==> src/rtl/vc_switch_allocator_pkg.sv <==
// rtl/vc_switch_allocator_pkg.sv - flit type encodings, FSM states and type helpers shared by the NoC input port
package vc_switch_allocator_pkg;

   localparam logic [1:0] FLIT_BODY      = 2'b00;
   localparam logic [1:0] FLIT_HEAD      = 2'b01;
   localparam logic [1:0] FLIT_TAIL      = 2'b10;
   localparam logic [1:0] FLIT_HEAD_TAIL = 2'b11;

   typedef enum logic {
      ST_IDLE = 1'b0,
      ST_BUSY = 1'b1
   } state_e;

   function automatic logic is_head(input logic [1:0] ftype);
      return (ftype == FLIT_HEAD) || (ftype == FLIT_HEAD_TAIL);
   endfunction

   function automatic logic is_tail(input logic [1:0] ftype);
      return (ftype == FLIT_TAIL) || (ftype == FLIT_HEAD_TAIL);
   endfunction

endpackage

==> src/rtl/vc_switch_allocator_rr_arbiter.sv <==
// rtl/vc_switch_allocator_rr_arbiter.sv - combinational round-robin pick: first requester at or after ptr_i
// Kept generic so the output-port allocator can reuse it.
module rr_arbiter #(
   parameter int N    = 4,
   parameter int ID_W = 2
) (
   input  logic [N-1:0]    req_i,
   input  logic [ID_W-1:0] ptr_i,
   output logic [N-1:0]    gnt_o,
   output logic [ID_W-1:0] gnt_id_o,
   output logic            gnt_vld_o
);

   logic            found;
   logic [ID_W-1:0] idx;

   always_comb begin
      gnt_o    = '0;
      gnt_id_o = '0;
      found    = 1'b0;
      idx      = '0;
      for (int k = 0; k < N; k++) begin
         idx = ID_W'((int'(ptr_i) + k) % N);
         if (!found && req_i[idx]) begin
            found      = 1'b1;
            gnt_o[idx] = 1'b1;
            gnt_id_o   = idx;
         end
      end
   end

   assign gnt_vld_o = |req_i;

endmodule

==> src/rtl/vc_switch_allocator.sv <==
// rtl/vc_switch_allocator.sv - wormhole switch allocator sharing one output port between N_VC virtual channels
// Grant is locked to one VC from header arbitration until its tail flit transfers.
module vc_switch_allocator
   import vc_switch_allocator_pkg::*;
#(
   parameter int N_VC    = 4,
   parameter int VC_ID_W = 2,
   parameter int DATA_W  = 10
) (
   input  logic                     clk_i,
   input  logic                     rst_ni,
   input  logic [N_VC*DATA_W-1:0]   flit_i,
   input  logic [N_VC-1:0]          flit_vld_i,
   input  logic                     out_rdy_i,
   output logic [N_VC-1:0]          chan_alloc_o,
   output logic [N_VC-1:0]          chan_rdy_o,
   output logic [DATA_W-1:0]        data_o,
   output logic                     data_vld_o,
   output logic [VC_ID_W-1:0]       grant_id_o,
   output logic                     busy_o,
   output logic                     err_o
);

   state_e               state_q, state_d;
   logic [N_VC-1:0]      grant_q, grant_d;
   logic [VC_ID_W-1:0]   grant_id_q, grant_id_d;
   logic [VC_ID_W-1:0]   rr_ptr_q, rr_ptr_d;
   logic                 first_q, first_d;
   logic                 err_q, err_d;

   logic [N_VC-1:0]      req;
   logic [N_VC-1:0]      arb_gnt;
   logic [VC_ID_W-1:0]   arb_id;
   logic                 arb_vld;
   logic [DATA_W-1:0]    sel_flit;
   logic [1:0]           sel_type;
   logic                 sel_vld;
   logic                 xfer;

   always_comb begin
      req = '0;
      for (int i = 0; i < N_VC; i++) begin
         req[i] = flit_vld_i[i] & is_head(flit_i[i*DATA_W + DATA_W - 2 +: 2]);
      end
   end

   rr_arbiter #(
      .N    (N_VC),
      .ID_W (VC_ID_W)
   ) u_rr_arbiter (
      .req_i     (req),
      .ptr_i     (rr_ptr_q),
      .gnt_o     (arb_gnt),
      .gnt_id_o  (arb_id),
      .gnt_vld_o (arb_vld)
   );

   assign sel_flit = flit_i[int'(grant_id_q)*DATA_W +: DATA_W];
   assign sel_type = sel_flit[DATA_W-1 -: 2];
   assign sel_vld  = flit_vld_i[grant_id_q];

   always_comb begin
      state_d    = state_q;
      grant_d    = grant_q;
      grant_id_d = grant_id_q;
      rr_ptr_d   = rr_ptr_q;
      first_d    = first_q;
      err_d      = 1'b0;
      data_o     = '0;
      data_vld_o = 1'b0;
      chan_rdy_o = '0;
      xfer       = 1'b0;
      case (state_q)
         ST_IDLE: begin
            if (arb_vld) begin
               state_d    = ST_BUSY;
               grant_d    = arb_gnt;
               grant_id_d = arb_id;
               rr_ptr_d   = (arb_id == VC_ID_W'(N_VC - 1)) ? '0 : arb_id + 1'b1;
               first_d    = 1'b1;
            end
         end
         ST_BUSY: begin
            data_o     = sel_flit;
            data_vld_o = sel_vld;
            chan_rdy_o = grant_q & {N_VC{out_rdy_i}};
            xfer       = sel_vld & out_rdy_i;
            if (xfer) begin
               first_d = 1'b0;
               // A header after the packet's first flit is a protocol error; the grant is still honoured.
               err_d   = is_head(sel_type) & ~first_q;
               if (is_tail(sel_type)) begin
                  state_d    = ST_IDLE;
                  grant_d    = '0;
                  grant_id_d = '0;
               end
            end
         end
         default: state_d = ST_IDLE;
      endcase
   end

   always_ff @(posedge clk_i or negedge rst_ni) begin
      if (!rst_ni) begin
         state_q    <= ST_IDLE;
         grant_q    <= '0;
         grant_id_q <= '0;
         rr_ptr_q   <= '0;
         first_q    <= 1'b0;
         err_q      <= 1'b0;
      end else begin
         state_q    <= state_d;
         grant_q    <= grant_d;
         grant_id_q <= grant_id_d;
         rr_ptr_q   <= rr_ptr_d;
         first_q    <= first_d;
         err_q      <= err_d;
      end
   end

   assign chan_alloc_o = grant_q;
   assign grant_id_o   = grant_id_q;
   assign busy_o       = (state_q == ST_BUSY);
   assign err_o        = err_q;

endmodule
==> config.mk <==
export PLATFORM = ihp-sg13g2
export DESIGN_NAME = vc_switch_allocator
export DESIGN_NICKNAME = d
export VERILOG_FILES = /design/src/rtl/vc_switch_allocator_pkg.sv /design/src/rtl/vc_switch_allocator_rr_arbiter.sv /design/src/rtl/vc_switch_allocator.sv
export SDC_FILE = /design/constraint.sdc
export NUM_CORES = 1
export LEC_CHECK = 0
export BUFFER_PORTS_ARGS = -buffer_cell sg13g2_buf_2
export CAP_MARGIN = 20
export CORE_ASPECT_RATIO = 1.25
export CORE_UTILIZATION = 30
export CTS_CLUSTER_DIAMETER = 40
export DETAILED_ROUTE_END_ITERATION = 8
export HOLD_SLACK_MARGIN = 0.08
export PLACE_DENSITY_LB_ADDON = 0.05
export SLEW_MARGIN = 0
export SYNTH_ARGS = -nofsm -noshare
export SYNTH_HDL_FRONTEND = slang
export SYNTH_SLANG_ARGS = --single-unit
==> constraint.sdc <==
create_clock -name clk_i -period 1.95 [get_ports clk_i]
set_clock_uncertainty 0.1 [all_clocks]
set_input_delay 0.2925 -clock clk_i [delete_from_list [all_inputs] [get_ports clk_i]]
set_output_delay 0.2925 -clock clk_i [all_outputs]
set_load 0.03 [all_outputs]
## Word level (Yosys, flattened, before mapping)

Index checks and enable logic that the tools add are counted.

- Add/sub/neg operators: 4
- Multiply operators: 1
- Div/mod/pow operators: 0
- Magnitude comparators: 9
- Equal/unequal tests: 15
- Shift-type cells: 1
- Multiplexer cells: 50
- Bitwise logic cells: 12
- Reduce and logical (&&, ||, !) cells: 20

Operator list:

| operator | count |
|---|---|
| 40-bit by 7-bit variable part select with 10-bit output | 1 |
| 4-bit 2-to-1 mux | 8 |
| 1-bit 2-to-1 mux | 20 |
| 2-bit 2-to-1 mux | 8 |
| 2-bit by 3-bit less-than comparator with 1-bit output (second input constant) | 5 |
| 2-bit == test (second input constant) | 7 |
| 4-bit OR | 3 |
| 1-bit binary-select mux with 2-bit select | 5 |
| 2-bit by 1-bit == test with 1-bit output (second input constant) | 5 |
| 10-bit 2-to-1 mux | 1 |
| 1-bit demux with 2-bit select | 4 |
| 2-bit by 1-bit greater-or-equal comparator with 1-bit output (second input constant) | 4 |
| 4-bit one-hot mux with 2 select lines | 1 |
| 1-bit logical AND | 7 |
| 1-bit bitwise AND | 6 |
| 1-bit logical OR | 6 |
| 2-bit by 3-bit multiplier with 5-bit output (second input constant) | 1 |
| 2-bit by 1-bit adder with 2-bit output (second input constant) | 2 |
| 2-bit adder (second input constant) | 2 |
| 4-bit bitwise AND | 1 |
| 2-bit by 1-bit != test with 1-bit output (second input constant) | 2 |
| 1-bit one-hot mux with 2 select lines | 2 |
| 2-bit one-hot mux with 2 select lines | 1 |
| 2-bit AND reduction | 2 |
| other kinds (5) | 8 |

- Register bits: 11
- Bits in latches: 0
- Bits in writable memories: 0
- Bits in read-only memories: 0
- Bits of input ports: 47
- Output and inout port bits: 23
- Memories: 0

## Logic depth before layout (Yosys ltp)

Gate-level depths: netlist (run 1).

- Depth in word-level cells: 17
- Gate-level depth with buffers: 6
- Gate-level depth less buffers: 5

## Cells and area by module

From an unflattened synthesis (run 1), not the netlist that was laid out.

- Cell total of the unflattened synthesis: 127
- Area total of the unflattened synthesis: 1846.9 µm²

By module, submodules not included:

| module | times used | cells each | area an instance (µm²) | sequential area each (µm²) |
|---|---|---|---|---|
| vc_switch_allocator | 1 | 92 | 1529.5 | 538.9 |
| rr_arbiter | 1 | 35 | 317.5 | 0.0 |

## Worst setup path before layout (run 1)

No wires, ideal clock.

- Path kind: register to output
- From: register grant_id_q[0], in the netlist grant_id_o[0]
- To: output data_o[0]
- Arrival time: 995 ps
- Path slack: 562 ps
- Stages on the path, launching flop included: 5
- Buffers on the path: 2
- Path through: dfrbpq_1 > buf_4 > buf_2 > mux4_1 > and2_1

- Longest elaborated chain between the ends: 3

RTL lines:

| element | RTL line | text |
|---|---|---|
| start: declaration | vc_switch_allocator.sv:26 | `logic [VC_ID_W-1:0] grant_id_q, grant_id_d;` |
| start signal: assignment | vc_switch_allocator.sv:114 | `grant_id_q <= grant_id_d;` |
| 2-bit by 3-bit multiplier with 5-bit output | vc_switch_allocator.sv:58 | `assign sel_flit = flit_i[int'(grant_id_q)*DATA_W +: DATA_W];` |
| 40-bit by 7-bit variable part select with 10-bit output | vc_switch_allocator.sv:58 |  |
| 10-bit 2-to-1 mux | vc_switch_allocator.sv:73 | `case (state_q)` |
| end: declaration | vc_switch_allocator.sv:17 | `output logic [DATA_W-1:0] data_o,` |

No other way between the ends.

## Final worst setup path (run 1)

- From: register grant_id_q[0], in the netlist grant_id_o[0]
- To: output data_o[1]

The elaborated chain is that of the path after synthesis.

==> results of run 1 <==
## per-stage QoR
step	hold slack, ns	cells	power [mW]
5_1_grt	0.214	179	1.62
4_1_cts	0.209	179	1.54
3_3_place_gp	0.195	175	1.43
6_report	0.205	179	1.52
2_1_floorplan	0.178	103	1.16
3_5_place_dp	0.196	175	1.43
## worst max-delay path by stage
stage                                  to           from  slack, ns
after floorplan                 data_o[0]  grant_id_o[0]       0.56
after global placement    chan_alloc_o[1]      flit_i[8]       0.57
after detailed placement        data_o[7]  grant_id_o[0]       0.57
after CTS                       data_o[7]  grant_id_o[0]       0.37
after global routing            data_o[7]  grant_id_o[0]       0.33
final                           data_o[1]  grant_id_o[0]       0.39
## kinds of logic after synthesis
family | count (synthesis) | synth area share
mux | 12 | 0.239
flops | 11 | 0.308
compound gates | 26 | 0.164
buf+inv | 8 | 0.0363
simple gates | 46 | 0.252
## layer usage
layer / global-route usage / routed length, µm / vias to the layer above
Metal1: - / - / 555
Metal2: 0.153 / 2830 / 434
Metal3: 0.0837 / 2120 / 5
Metal4: 0 / 19 / 0
Metal5: 0 / 0 / -
## power breakdown
part           switching, mW  total [mW]  internal [mW]
registers             0.0749       0.506          0.431
clock network         0.0480       0.106         0.0581
logic                  0.455       0.912          0.456
## registers in the layout, summed over array words and instances (netlist names)
name          cells
chan_alloc_o      4
err_o             1
grant_id_o        2
first_q           1
busy_o            1
rr_ptr_q          2
## layout by cell type, fill, tap and decap left out, drive strengths merged
cell type | synthesis | layout
o21ai | 6 | 6
nand2b | 2 | 2
nor2 | 4 | 4
nand2 | 7 | 7
and2 | 19 | 19
mux2 | 2 | 2
and3 | 2 | 2
a21oi | 5 | 5
dfrbpq | 11 | 11
mux4 | 10 | 10
a22oi | 6 | 6
nor4 | 1 | 1
a21o | 9 | 9
inv | 3 | 4
nand3b | 4 | 4
nand3 | 3 | 3
or3 | 1 | 1
nor2b | 1 | 1
buf | 5 | 80
nor3 | 2 | 2
## worst max-delay path, stage by stage (launching register included)
cell and delay [ns]:
dfrbpq_1 0.30, buf_1 0.23, mux4_1 0.27, and2_1 0.08, buf_2 0.11
## cell type report
type,instances,share of cell area
clock buffers,3,0.0179
clock inverters,1,0.00224
repair buffers,77,0.281
inverters,3,0.00671
multi-input cells,84,0.471
flip-flops and latches,11,0.221
==> out/qor.yml, run 1 <==
power_and_ir_drop:
  peakVddDrop_uv: 4220
  pwr_density_cell_nw_per_um2: 626
  power_leakage_nw: 211
place:
  dp_hpwl_um: 4340
  place_ws_ns: 0.567
  finalWeightedCongestion: 0.493
  port_buffers: 69
  placed_cell_area_um2: 2380
critical_path:
  reg2reg_from: "grant_id_o[0]"
  r2r_setup_slack_ns: 0.66
  cp_max_fo: 7
  cp_data_required_time_ns: 1.56
  setup.worst_path.class: "reg -> out"
  ff2ff_path_depth: 5
  start_kind: "register"
  arrival_ns: 1.17
  end_kind: "output port"
  rr_endpoint: "chan_alloc_o[3]"
synth:
  yosys.cell_count.top_type: "and2_1"
  yosysWarnings: 1
  synth_top_flop_cell: "dfrbpq_1"
  ys_top_cells_by_count: "and2_1 (18), dfrbpq_1 (11), mux4_1 (10), a21o_1 (8)"
  synth.avg_cell_area_um2: 17.0
  ys_ff_latch: 11
  syn_nets: 150
  synth_area_um2: 1750
  synthCells: 103
  synthDominantCellAreaShare: 0.308
  synthTopCellsByArea: "dfrbpq_1 (31%), mux4_1 (22%), and2_1 (9.3%), a21o_1 (5.8%), a22oi_1 (3.7%)"
  synth_top_cell_by_area: "dfrbpq_1"
  ys_seq_area_frac: 0.308
  yosys.cell_types.count: 26
clock_network:
  cts_root_buffer: "buf_4"
  postCtsSetupRepairBufs: 0
  cts_buffers: 3
  clk_pin_slew_worst_paths_ns: 0.04
  cts_tree: "done"
  cts_resized: 0
  clkLatencyLatePin_ns: 0.17
  postCtsHoldBufs: 0
  htreeDepth: 1
  clock-sinks: 11
  cts_buffer_depth: 2
finish:
  syn2layout_area_growth_pct: 39.3
  num_antenna_cells: 0
  fillers: 371
  register_area_um2: 539
  fin_util: 0.432
  multi_input_area_um2: 1140
  layout.nets: 227
  drive_gt1_frac: 0.430
  final_area_um2: 2430
run_status:
  outcome: "finished, final reports clean"
grt:
  antenna_found_initial: 0
  grt_pass1_vias: 1084
  grt_pass1_wl_um: 7660
  grt_start_max_net_pins: 9
  gr-total-overflow: 0
  grt_util_all_layers: 0.0566
flow_run:
  maxCapViolCount: 0
floorplanning:
  n_tap_cell: 0
  start_util: 0.310
  die_area_um2: 12400
  boundaryPins: 70
  die_y_um: 120
  core_area_um2: 5630
  dieWidth_um: 103
  num_rows: 22
routing:
  first_pass_iters: 4
  finalWirelength_um: 4960
  drc: 0
  avgRoutedWirePerCell_um: 27.7
  vias: 994
  viasPerCell: 5.55
  ant_nets: 0
  drt-initial-drc-count: 57
timing:
  fmax_mhz: 641
  setup_viol: 0
  period_share: 0.800
  relSlewSlack: 0.900
  fin_tns_setup_ns: 0
  worst_slack_ns: 0.391
  rsz0062_at_grt: "false"
  layout_min_cycle_time_ns: 1.56
  drv_fanout: 0
  worst_pin_slew_ns: 0.252
  hold_viol: 0
  slew_violations: 0
worst_hold_path:
  hold_path_depth: 2
  whs_endpoint: "first_q"
  holdCritStartpoint: "first_q"
  min_path_type: "reg -> reg"
Power figures use the tool's default switching activity.
==> run 2: changes to the inputs <==
Clock period 1.95 ns to 1.5 ns, I/O delays scaled along.
==> run 2 against run 1 <==
  * Sequential share of layout area fell by 0.36 points
  * Utilization grew 0.87 points
  * Highest routed layer unchanged
  * Worst hold slack lost 0.058 ns
  * Count of clock-buffer cells in the layout stayed put
  * Wire length rose by 1.6%
  * Power up 34%
  * Combinational power increased by 37%
  * Clock power is 28% higher
  * Largest power group unchanged
  * Setup slack got worse by 0.27 ns
  * Register-to-register slack worse by 0.37 ns
==> out/qor.yml, run 2 (synthesis results as in run 1) <==
place:
  finalWeightedCongestion: 0.498  # +1.2%
  place_ws_ns: 0.195  # -0.372 ns
  port_buffers: 69  # unchanged
  dp_hpwl_um: 4520  # +4.2%
critical_path:
  cp_data_required_time_ns: 1.17  # -0.39 ns
  ff2ff_path_depth: 5  # unchanged
  rr_endpoint: "grant_id_o[1]"
  arrival_ns: 1.05  # -0.12 ns
  cp_max_fo: 7  # unchanged
  crit_path_start: "grant_id_o[0]"
  start_kind: "register"
  r2r_setup_slack_ns: 0.29  # -0.37 ns
  end_kind: "output port"
  crit_chain: "buf_8 > buf_4 > mux4_1 > and2_1 > buf_2"
  cpPeakStageDelay_ns: 0.26  # -0.04 ns
  cp_slowest_cell: "dfrbpq_2"
  setup.worst_path.class: "reg -> out"
  reg2reg_from: "grant_id_o[1]"
timing:
  worst_slack_ns: 0.122  # -0.268 ns
  worst_pin_slew_ns: 0.259  # +0.00658 ns
  drv_fanout: 0  # unchanged
  fmax_mhz: 726
  period_share: 0.918
  rsz0062_at_grt: "false"
  setup_viol: 0  # unchanged
  fin_tns_setup_ns: 0  # unchanged
  layout_min_cycle_time_ns: 1.38
  slew_violations: 0  # unchanged
  relSlewSlack: 0.897  # -0.00263
  hold_viol: 0  # unchanged
clock_network:
  cts_buffer_depth: 2  # unchanged
  htreeDepth: 1  # unchanged
  clock-sinks: 11  # unchanged
  cts_buffers: 3  # unchanged
  clk_pin_slew_worst_paths_ns: 0.04  # about the same
  clkLatencyLatePin_ns: 0.17  # about the same
  cts_tree: "done"
  cts_root_buffer: "buf_4"
  postCtsSetupRepairBufs: 0  # unchanged
routing:
  drc: 0  # unchanged
  viasPerCell: 5.74  # +3.3%
  finalWirelength_um: 5040  # +1.6%
  ant_nets: 0  # unchanged
  wl_metal2_um: 2750  # -2.7%
  vias: 1033  # +3.9%
  drt-initial-drc-count: 68  # +19%
  route.metal4.wl_um: 171  # +800%
  wl_metal3_um: 2120  # +0.38%
  first_pass_iters: 4  # unchanged
  avgRoutedWirePerCell_um: 28.0  # +1.1%
finish:
  multi_input_area_um2: 1140  # unchanged
  layout.nets: 228  # +0.44%
  drive_gt1_frac: 0.450  # +0.0198
  mostFrequentLayoutCells: "buf_2 (69), and2_1 (18), mux4_1 (10), dfrbpq_1 (10), a21o_1 (8)"
  fillers: 357  # -3.8%
  num_antenna_cells: 0  # unchanged
  largest_reg_flops: 4  # unchanged
  register_area_um2: 541  # +0.34%
  syn2layout_area_growth_pct: 42.1
  final_common_cell: "buf_2"
grt:
  gr-total-overflow: 0  # unchanged
  grt_util_all_layers: 0.0567  # +0.0000852
  grt_pass1_vias: 1105  # +1.9%
  grt_start_max_net_pins: 9  # unchanged
  antenna_found_initial: 0  # unchanged
  grt_pass1_wl_um: 7650  # -0.18%
floorplanning:
  die_area_um2: 12400  # unchanged
  num_rows: 22  # unchanged
  dieWidth_um: 103  # unchanged
  n_tap_cell: 0  # unchanged
  die_y_um: 120  # unchanged
  core_area_um2: 5630  # unchanged
  boundaryPins: 70  # unchanged
  start_util: 0.310  # unchanged
power_and_ir_drop:
  netSwitchingFraction: 0.375  # -0.00400
  p_clk_frac: 0.067  # -0.003
  comb_power_share: 0.614  # +0.016
  pwr_density_cell_nw_per_um2: 822  # +31%
  pwr-share-seq: 0.320  # -0.012
  peakVddDrop_uv: 3500  # -17%
  p_int_mw: 1.27  # +35%
  power_leakage_nw: 212  # about the same
  p_sw_mw: 0.766  # +33%
flow_run:
  maxCapViolCount: 0  # unchanged
worst_hold_path:
  min_path_type: "in -> async"
run_status:
  outcome: "finished, final reports clean"
run 2: changes by cell type in the layout (fill, tap and decap cells not counted), sizes merged:
cell,delta
buf,+1
run 2: power groups by stage:
stage                     Sequential [mW]  Combinational (mW)  Clock [mW]
after floorplan                     0.687               0.819           0
after CTS                           0.655                1.27       0.138
after global routing                0.670                1.34       0.150
after detailed placement            0.662                1.26           0
final                               0.653                1.25       0.136
after global placement              0.658                1.26           0
run 2: area by class of cell:
class | count | area share
timing repair buffer | 78 | 0.295
clock inverter | 1 | 0.00219
inverter | 3 | 0.00658
clock buffer | 3 | 0.0175
multi-input combinational | 84 | 0.461
sequential | 11 | 0.218
run 2: how the worst max path moves through the flow:
| stage | cells past startpoint | end |
|---|---|---|
| 3_3_place_gp | 5 | data_o[7] |
| 3_5_place_dp | 5 | data_o[7] |
| 2_1_floorplan | 4 | data_o[0] |
| 4_1_cts | 5 | data_o[7] |
| 6_report | 5 | data_o[7] |
| 5_1_grt | 4 | data_o[4] |
run 2: metal layers:
metal   vias up  track usage  part of all wire
Metal2      445        0.155              0.54
Metal1      560            -                 -
Metal3       28       0.0826              0.42
Metal4        0            0             0.034
Metal5        -            0                 0
run 2: stage by stage:
stage	util	cells	hold slack [ns]	total power [mW]	cell area [µm²]
5_1_grt	0.441	180	0.144	2.16	2480
6_report	0.441	180	0.147	2.04	2480
3_3_place_gp	0.432	176	0.201	1.92	2430
3_5_place_dp	0.432	176	0.211	1.92	2430
2_1_floorplan	-	103	0.178	1.51	1750
4_1_cts	0.441	180	0.146	2.06	2480
run 2: repair_timing:
item / 4_1_cts / 5_1_grt
hold buffers: 0 / 0
resized for setup: 0 / 1
setup endpoints to repair: 0 / 3
run 2: critical path: cells and delay by family, from the launching register on:
kind                   cells  cell delay, ns
multiplexers               1            0.22
buffers and inverters      3            0.34
flip-flops                 1            0.26
AND/OR/NAND/NOR            1            0.08
==> run 3: changes to the inputs <==
Settings changed: ABC_AREA set to 1, CTS_CLUSTER_DIAMETER 40 to 80.
==> run 3 against run 2 <==
  * Non-clock buffer count increased by 11
  * Setup slack got worse by 0.0027 ns
  * Maximum frequency decreased by 0.20%
  * Flip-flop and latch count unchanged
  * First-iteration DRC count decreased by 1.5%
  * Critical path depth increased by 2
  * Largest cell class unchanged
==> out/qor.yml, run 3 <==
place:
  placed_cell_area_um2: 2790  # +15%
  dp_hpwl_um: 5130  # +14%
  dp_cells: 276  # +57%
  port_buffers: 69  # unchanged
  place_ws_ns: 0.104  # -0.0914 ns
  finalWeightedCongestion: 0.559  # +12%
synth:
  ys_ff_latch: 11  # unchanged
  synthDominantCellAreaShare: 0.250  # -0.0587
  syn_nets: 243  # +62%
  yosys.cell_count.top_type: "nand2_1"
  ys_top_cells_by_count: "nand2_1 (34), nand3_1 (26), a21oi_1 (24), inv_1 (21), o21ai_1 (19)"
  yosys.cell_types.count: 22  # -15%
  synth_area_um2: 2160  # +23%
  yosysWarnings: 1  # unchanged
  synth_top_flop_cell: "dfrbpq_1"
  synth_top_cell_by_area: "dfrbpq_1"
  ys_seq_area_frac: 0.250  # -0.0587
  synthCells: 196  # +90%
  synth.avg_cell_area_um2: 11.0  # -35%
  synthTopCellsByArea: "dfrbpq_1 (25%), nand2_1 (11%), nand3_1 (11%), a21oi_1 (10%), o21ai_1 (8.0%)"
finish:
  largest_reg_flops: 4  # unchanged
  num_antenna_cells: 0  # unchanged
  drive_gt1_frac: 0.325  # -0.125
  final_common_cell: "buf_2"
  layoutNonFillerInstCount: 280  # +56%
  multi_input_area_um2: 1340  # +17%
  register_area_um2: 543  # +0.34%
  mostFrequentLayoutCells: "buf_2 (72), nand2_1 (34), nand3_1 (26)"
  layout.nets: 328  # +44%
  syn2layout_area_growth_pct: 32.0
  final_area_um2: 2850  # +15%
  fillers: 489  # +37%
  fin_util: 0.416  # -0.0246
routing:
  avgRoutedWirePerCell_um: 21.3  # -24%
  first_pass_iters: 4  # unchanged
  drt-initial-drc-count: 67  # -1.5%
  wl_metal2_um: 3400  # +24%
  drc: 0  # unchanged
  route.metal4.wl_um: 73  # -57%
  viasPerCell: 5.21  # -9.2%
  finalWirelength_um: 5960  # +18%
  ant_nets: 0  # unchanged
  wl_metal3_um: 2490  # +17%
  vias: 1459  # +41%
clock_network:
  clkLatencyLatePin_ns: 0.17  # about the same
  cts_buffers: 3  # unchanged
  cts_buffer_depth: 2  # unchanged
  clock-sinks: 11  # unchanged
  cts_root_buffer: "buf_4"
  clk_pin_slew_worst_paths_ns: 0.04  # about the same
  htreeDepth: 1  # unchanged
  cts_tree: "done"
floorplanning:
  core_area_um2: 6840  # +21%
  die_y_um: 130  # +7.9%
  start_util: 0.316  # +0.00511
  boundaryPins: 70  # unchanged
  dieWidth_um: 111  # +7.3%
  die_area_um2: 14400  # +16%
  n_tap_cell: 0  # unchanged
  num_rows: 24  # +9.1%
flow_run:
  maxCapViolCount: 0  # unchanged
critical_path:
  crit_chain: "inv_2 > buf_1 > buf_2 > a21oi_1 > o21ai_1 > a21oi_1 > buf_2"
  start_kind: "register"
  critPathTopFamily: "buffers and inverters"
  cp_slowest_cell: "dfrbpq_2"
  cpPeakStageDelay_ns: 0.23  # -0.03 ns
  worstPathBufferInverterCount: 4  # +1
  arrival_ns: 1.06  # about the same
  cp_data_required_time_ns: 1.17  # about the same
  cp_max_fo: 8  # +1
  setup.worst_path.class: "reg -> out"
  end_kind: "output port"
grt:
  grt_use_metal4: 0  # unchanged
  grt_util_all_layers: 0.0560  # -0.000704
  grt_pass1_vias: 1479  # +34%
  gr-max-usage-layer: "Metal2"
  grtUsagemetal2: 0.149  # -0.00639
  gr-total-overflow: 0  # unchanged
  grt_pass1_wl_um: 9110  # +19%
  grt_start_max_net_pins: 9  # unchanged
  antenna_found_initial: 0  # unchanged
  metal3_usage: 0.0828  # +0.000230
timing:
  layout_min_cycle_time_ns: 1.38  # +0.00272 ns
  worst_slack_ns: 0.120  # -0.00272 ns
  period_share: 0.920  # +0.00181
  drv_fanout: 0  # unchanged
  slew_violations: 0  # unchanged
  rsz0062_at_grt: "false"
  worst_pin_slew_ns: 0.171  # -0.0874 ns
  relSlewSlack: 0.932  # +0.0349
  hold_slack_ns: 0.169  # +0.0217 ns
  setup_viol: 0  # unchanged
  hold_viol: 0  # unchanged
  fin_tns_setup_ns: 0  # unchanged
  fmax_mhz: 724  # -0.20%
power_and_ir_drop:
  peakVddDrop_uv: 5000  # +43%
  power_leakage_nw: 256  # +21%
  power_mw: 2.33  # +14%
  pwr_density_cell_nw_per_um2: 819  # -0.36%
worst_hold_path:
  min_path_type: "reg -> reg"
run_status:
  outcome: "finished, final reports clean"
==> run 3: cell types whose count changed after synthesis, sizes merged, moves of 13 or more <==
cell	before	now
a21oi	5	24
nand2	7	41
o21ai	6	19
nand2b	2	18
and2	19	0
nand3	3	26
inv	3	23
==> run 3: layer usage <==
metal   share of wire  vias to the layer above
Metal5              0                        -
Metal4          0.012                        0
Metal3           0.42                       19
Metal2           0.57                      623
Metal1              -                      817
==> run 3: report_power, final <==
group / internal [mW] / total [mW] / switching [mW]
combinational: 0.556 / 1.53 / 0.978
clock: 0.0755 / 0.138 / 0.0621
sequential: 0.570 / 0.661 / 0.0906
==> run 3: worst paths after layout <==
| kind | start | endpoint | slack [ns] | cells past startpoint |
|---|---|---|---|---|
| min in group asynchronous | rst_ni | err_o | 0.18 | 1 |
| max in group asynchronous | rst_ni | grant_id_o[1] | 0.89 | 2 |
| min reg2reg | first_q | err_o | 0.17 | 1 |
| min | first_q | err_o | 0.17 | 1 |
| max | grant_id_o[0] | data_o[3] | 0.12 | 7 |
| max reg2reg | rr_ptr_q[0] | chan_alloc_o[1] | 0.18 | 10 |
==> run 3: repair_timing <==
action                                 CTS  global route
setup endpoints to repair                1            13
hold buffers                             0             0
setup buffers                            0             0
gates resized for setup                  1             4
endpoints found under the hold margin    0             0
==> run 3: layout make-up <==
type,instances,share of cell area
clock buffers,3,0.0153
inverters,23,0.0504
flip-flops and latches,11,0.191
repair buffers,89,0.273
clock inverters,1,0.00191
multi-input cells,153,0.469
==> run 3: cell families (layout without fill, tap and decap cells) <==
logic type | Yosys count | count (layout) | share of synthesized area
buffers and inverters | 32 | 116 | 0.131
AO/OA/AOI/OAI | 44 | 44 | 0.187
XOR/XNOR | 1 | 1 | 0.00673
flip-flops | 11 | 11 | 0.250
AND/OR/NAND/NOR | 108 | 108 | 0.426
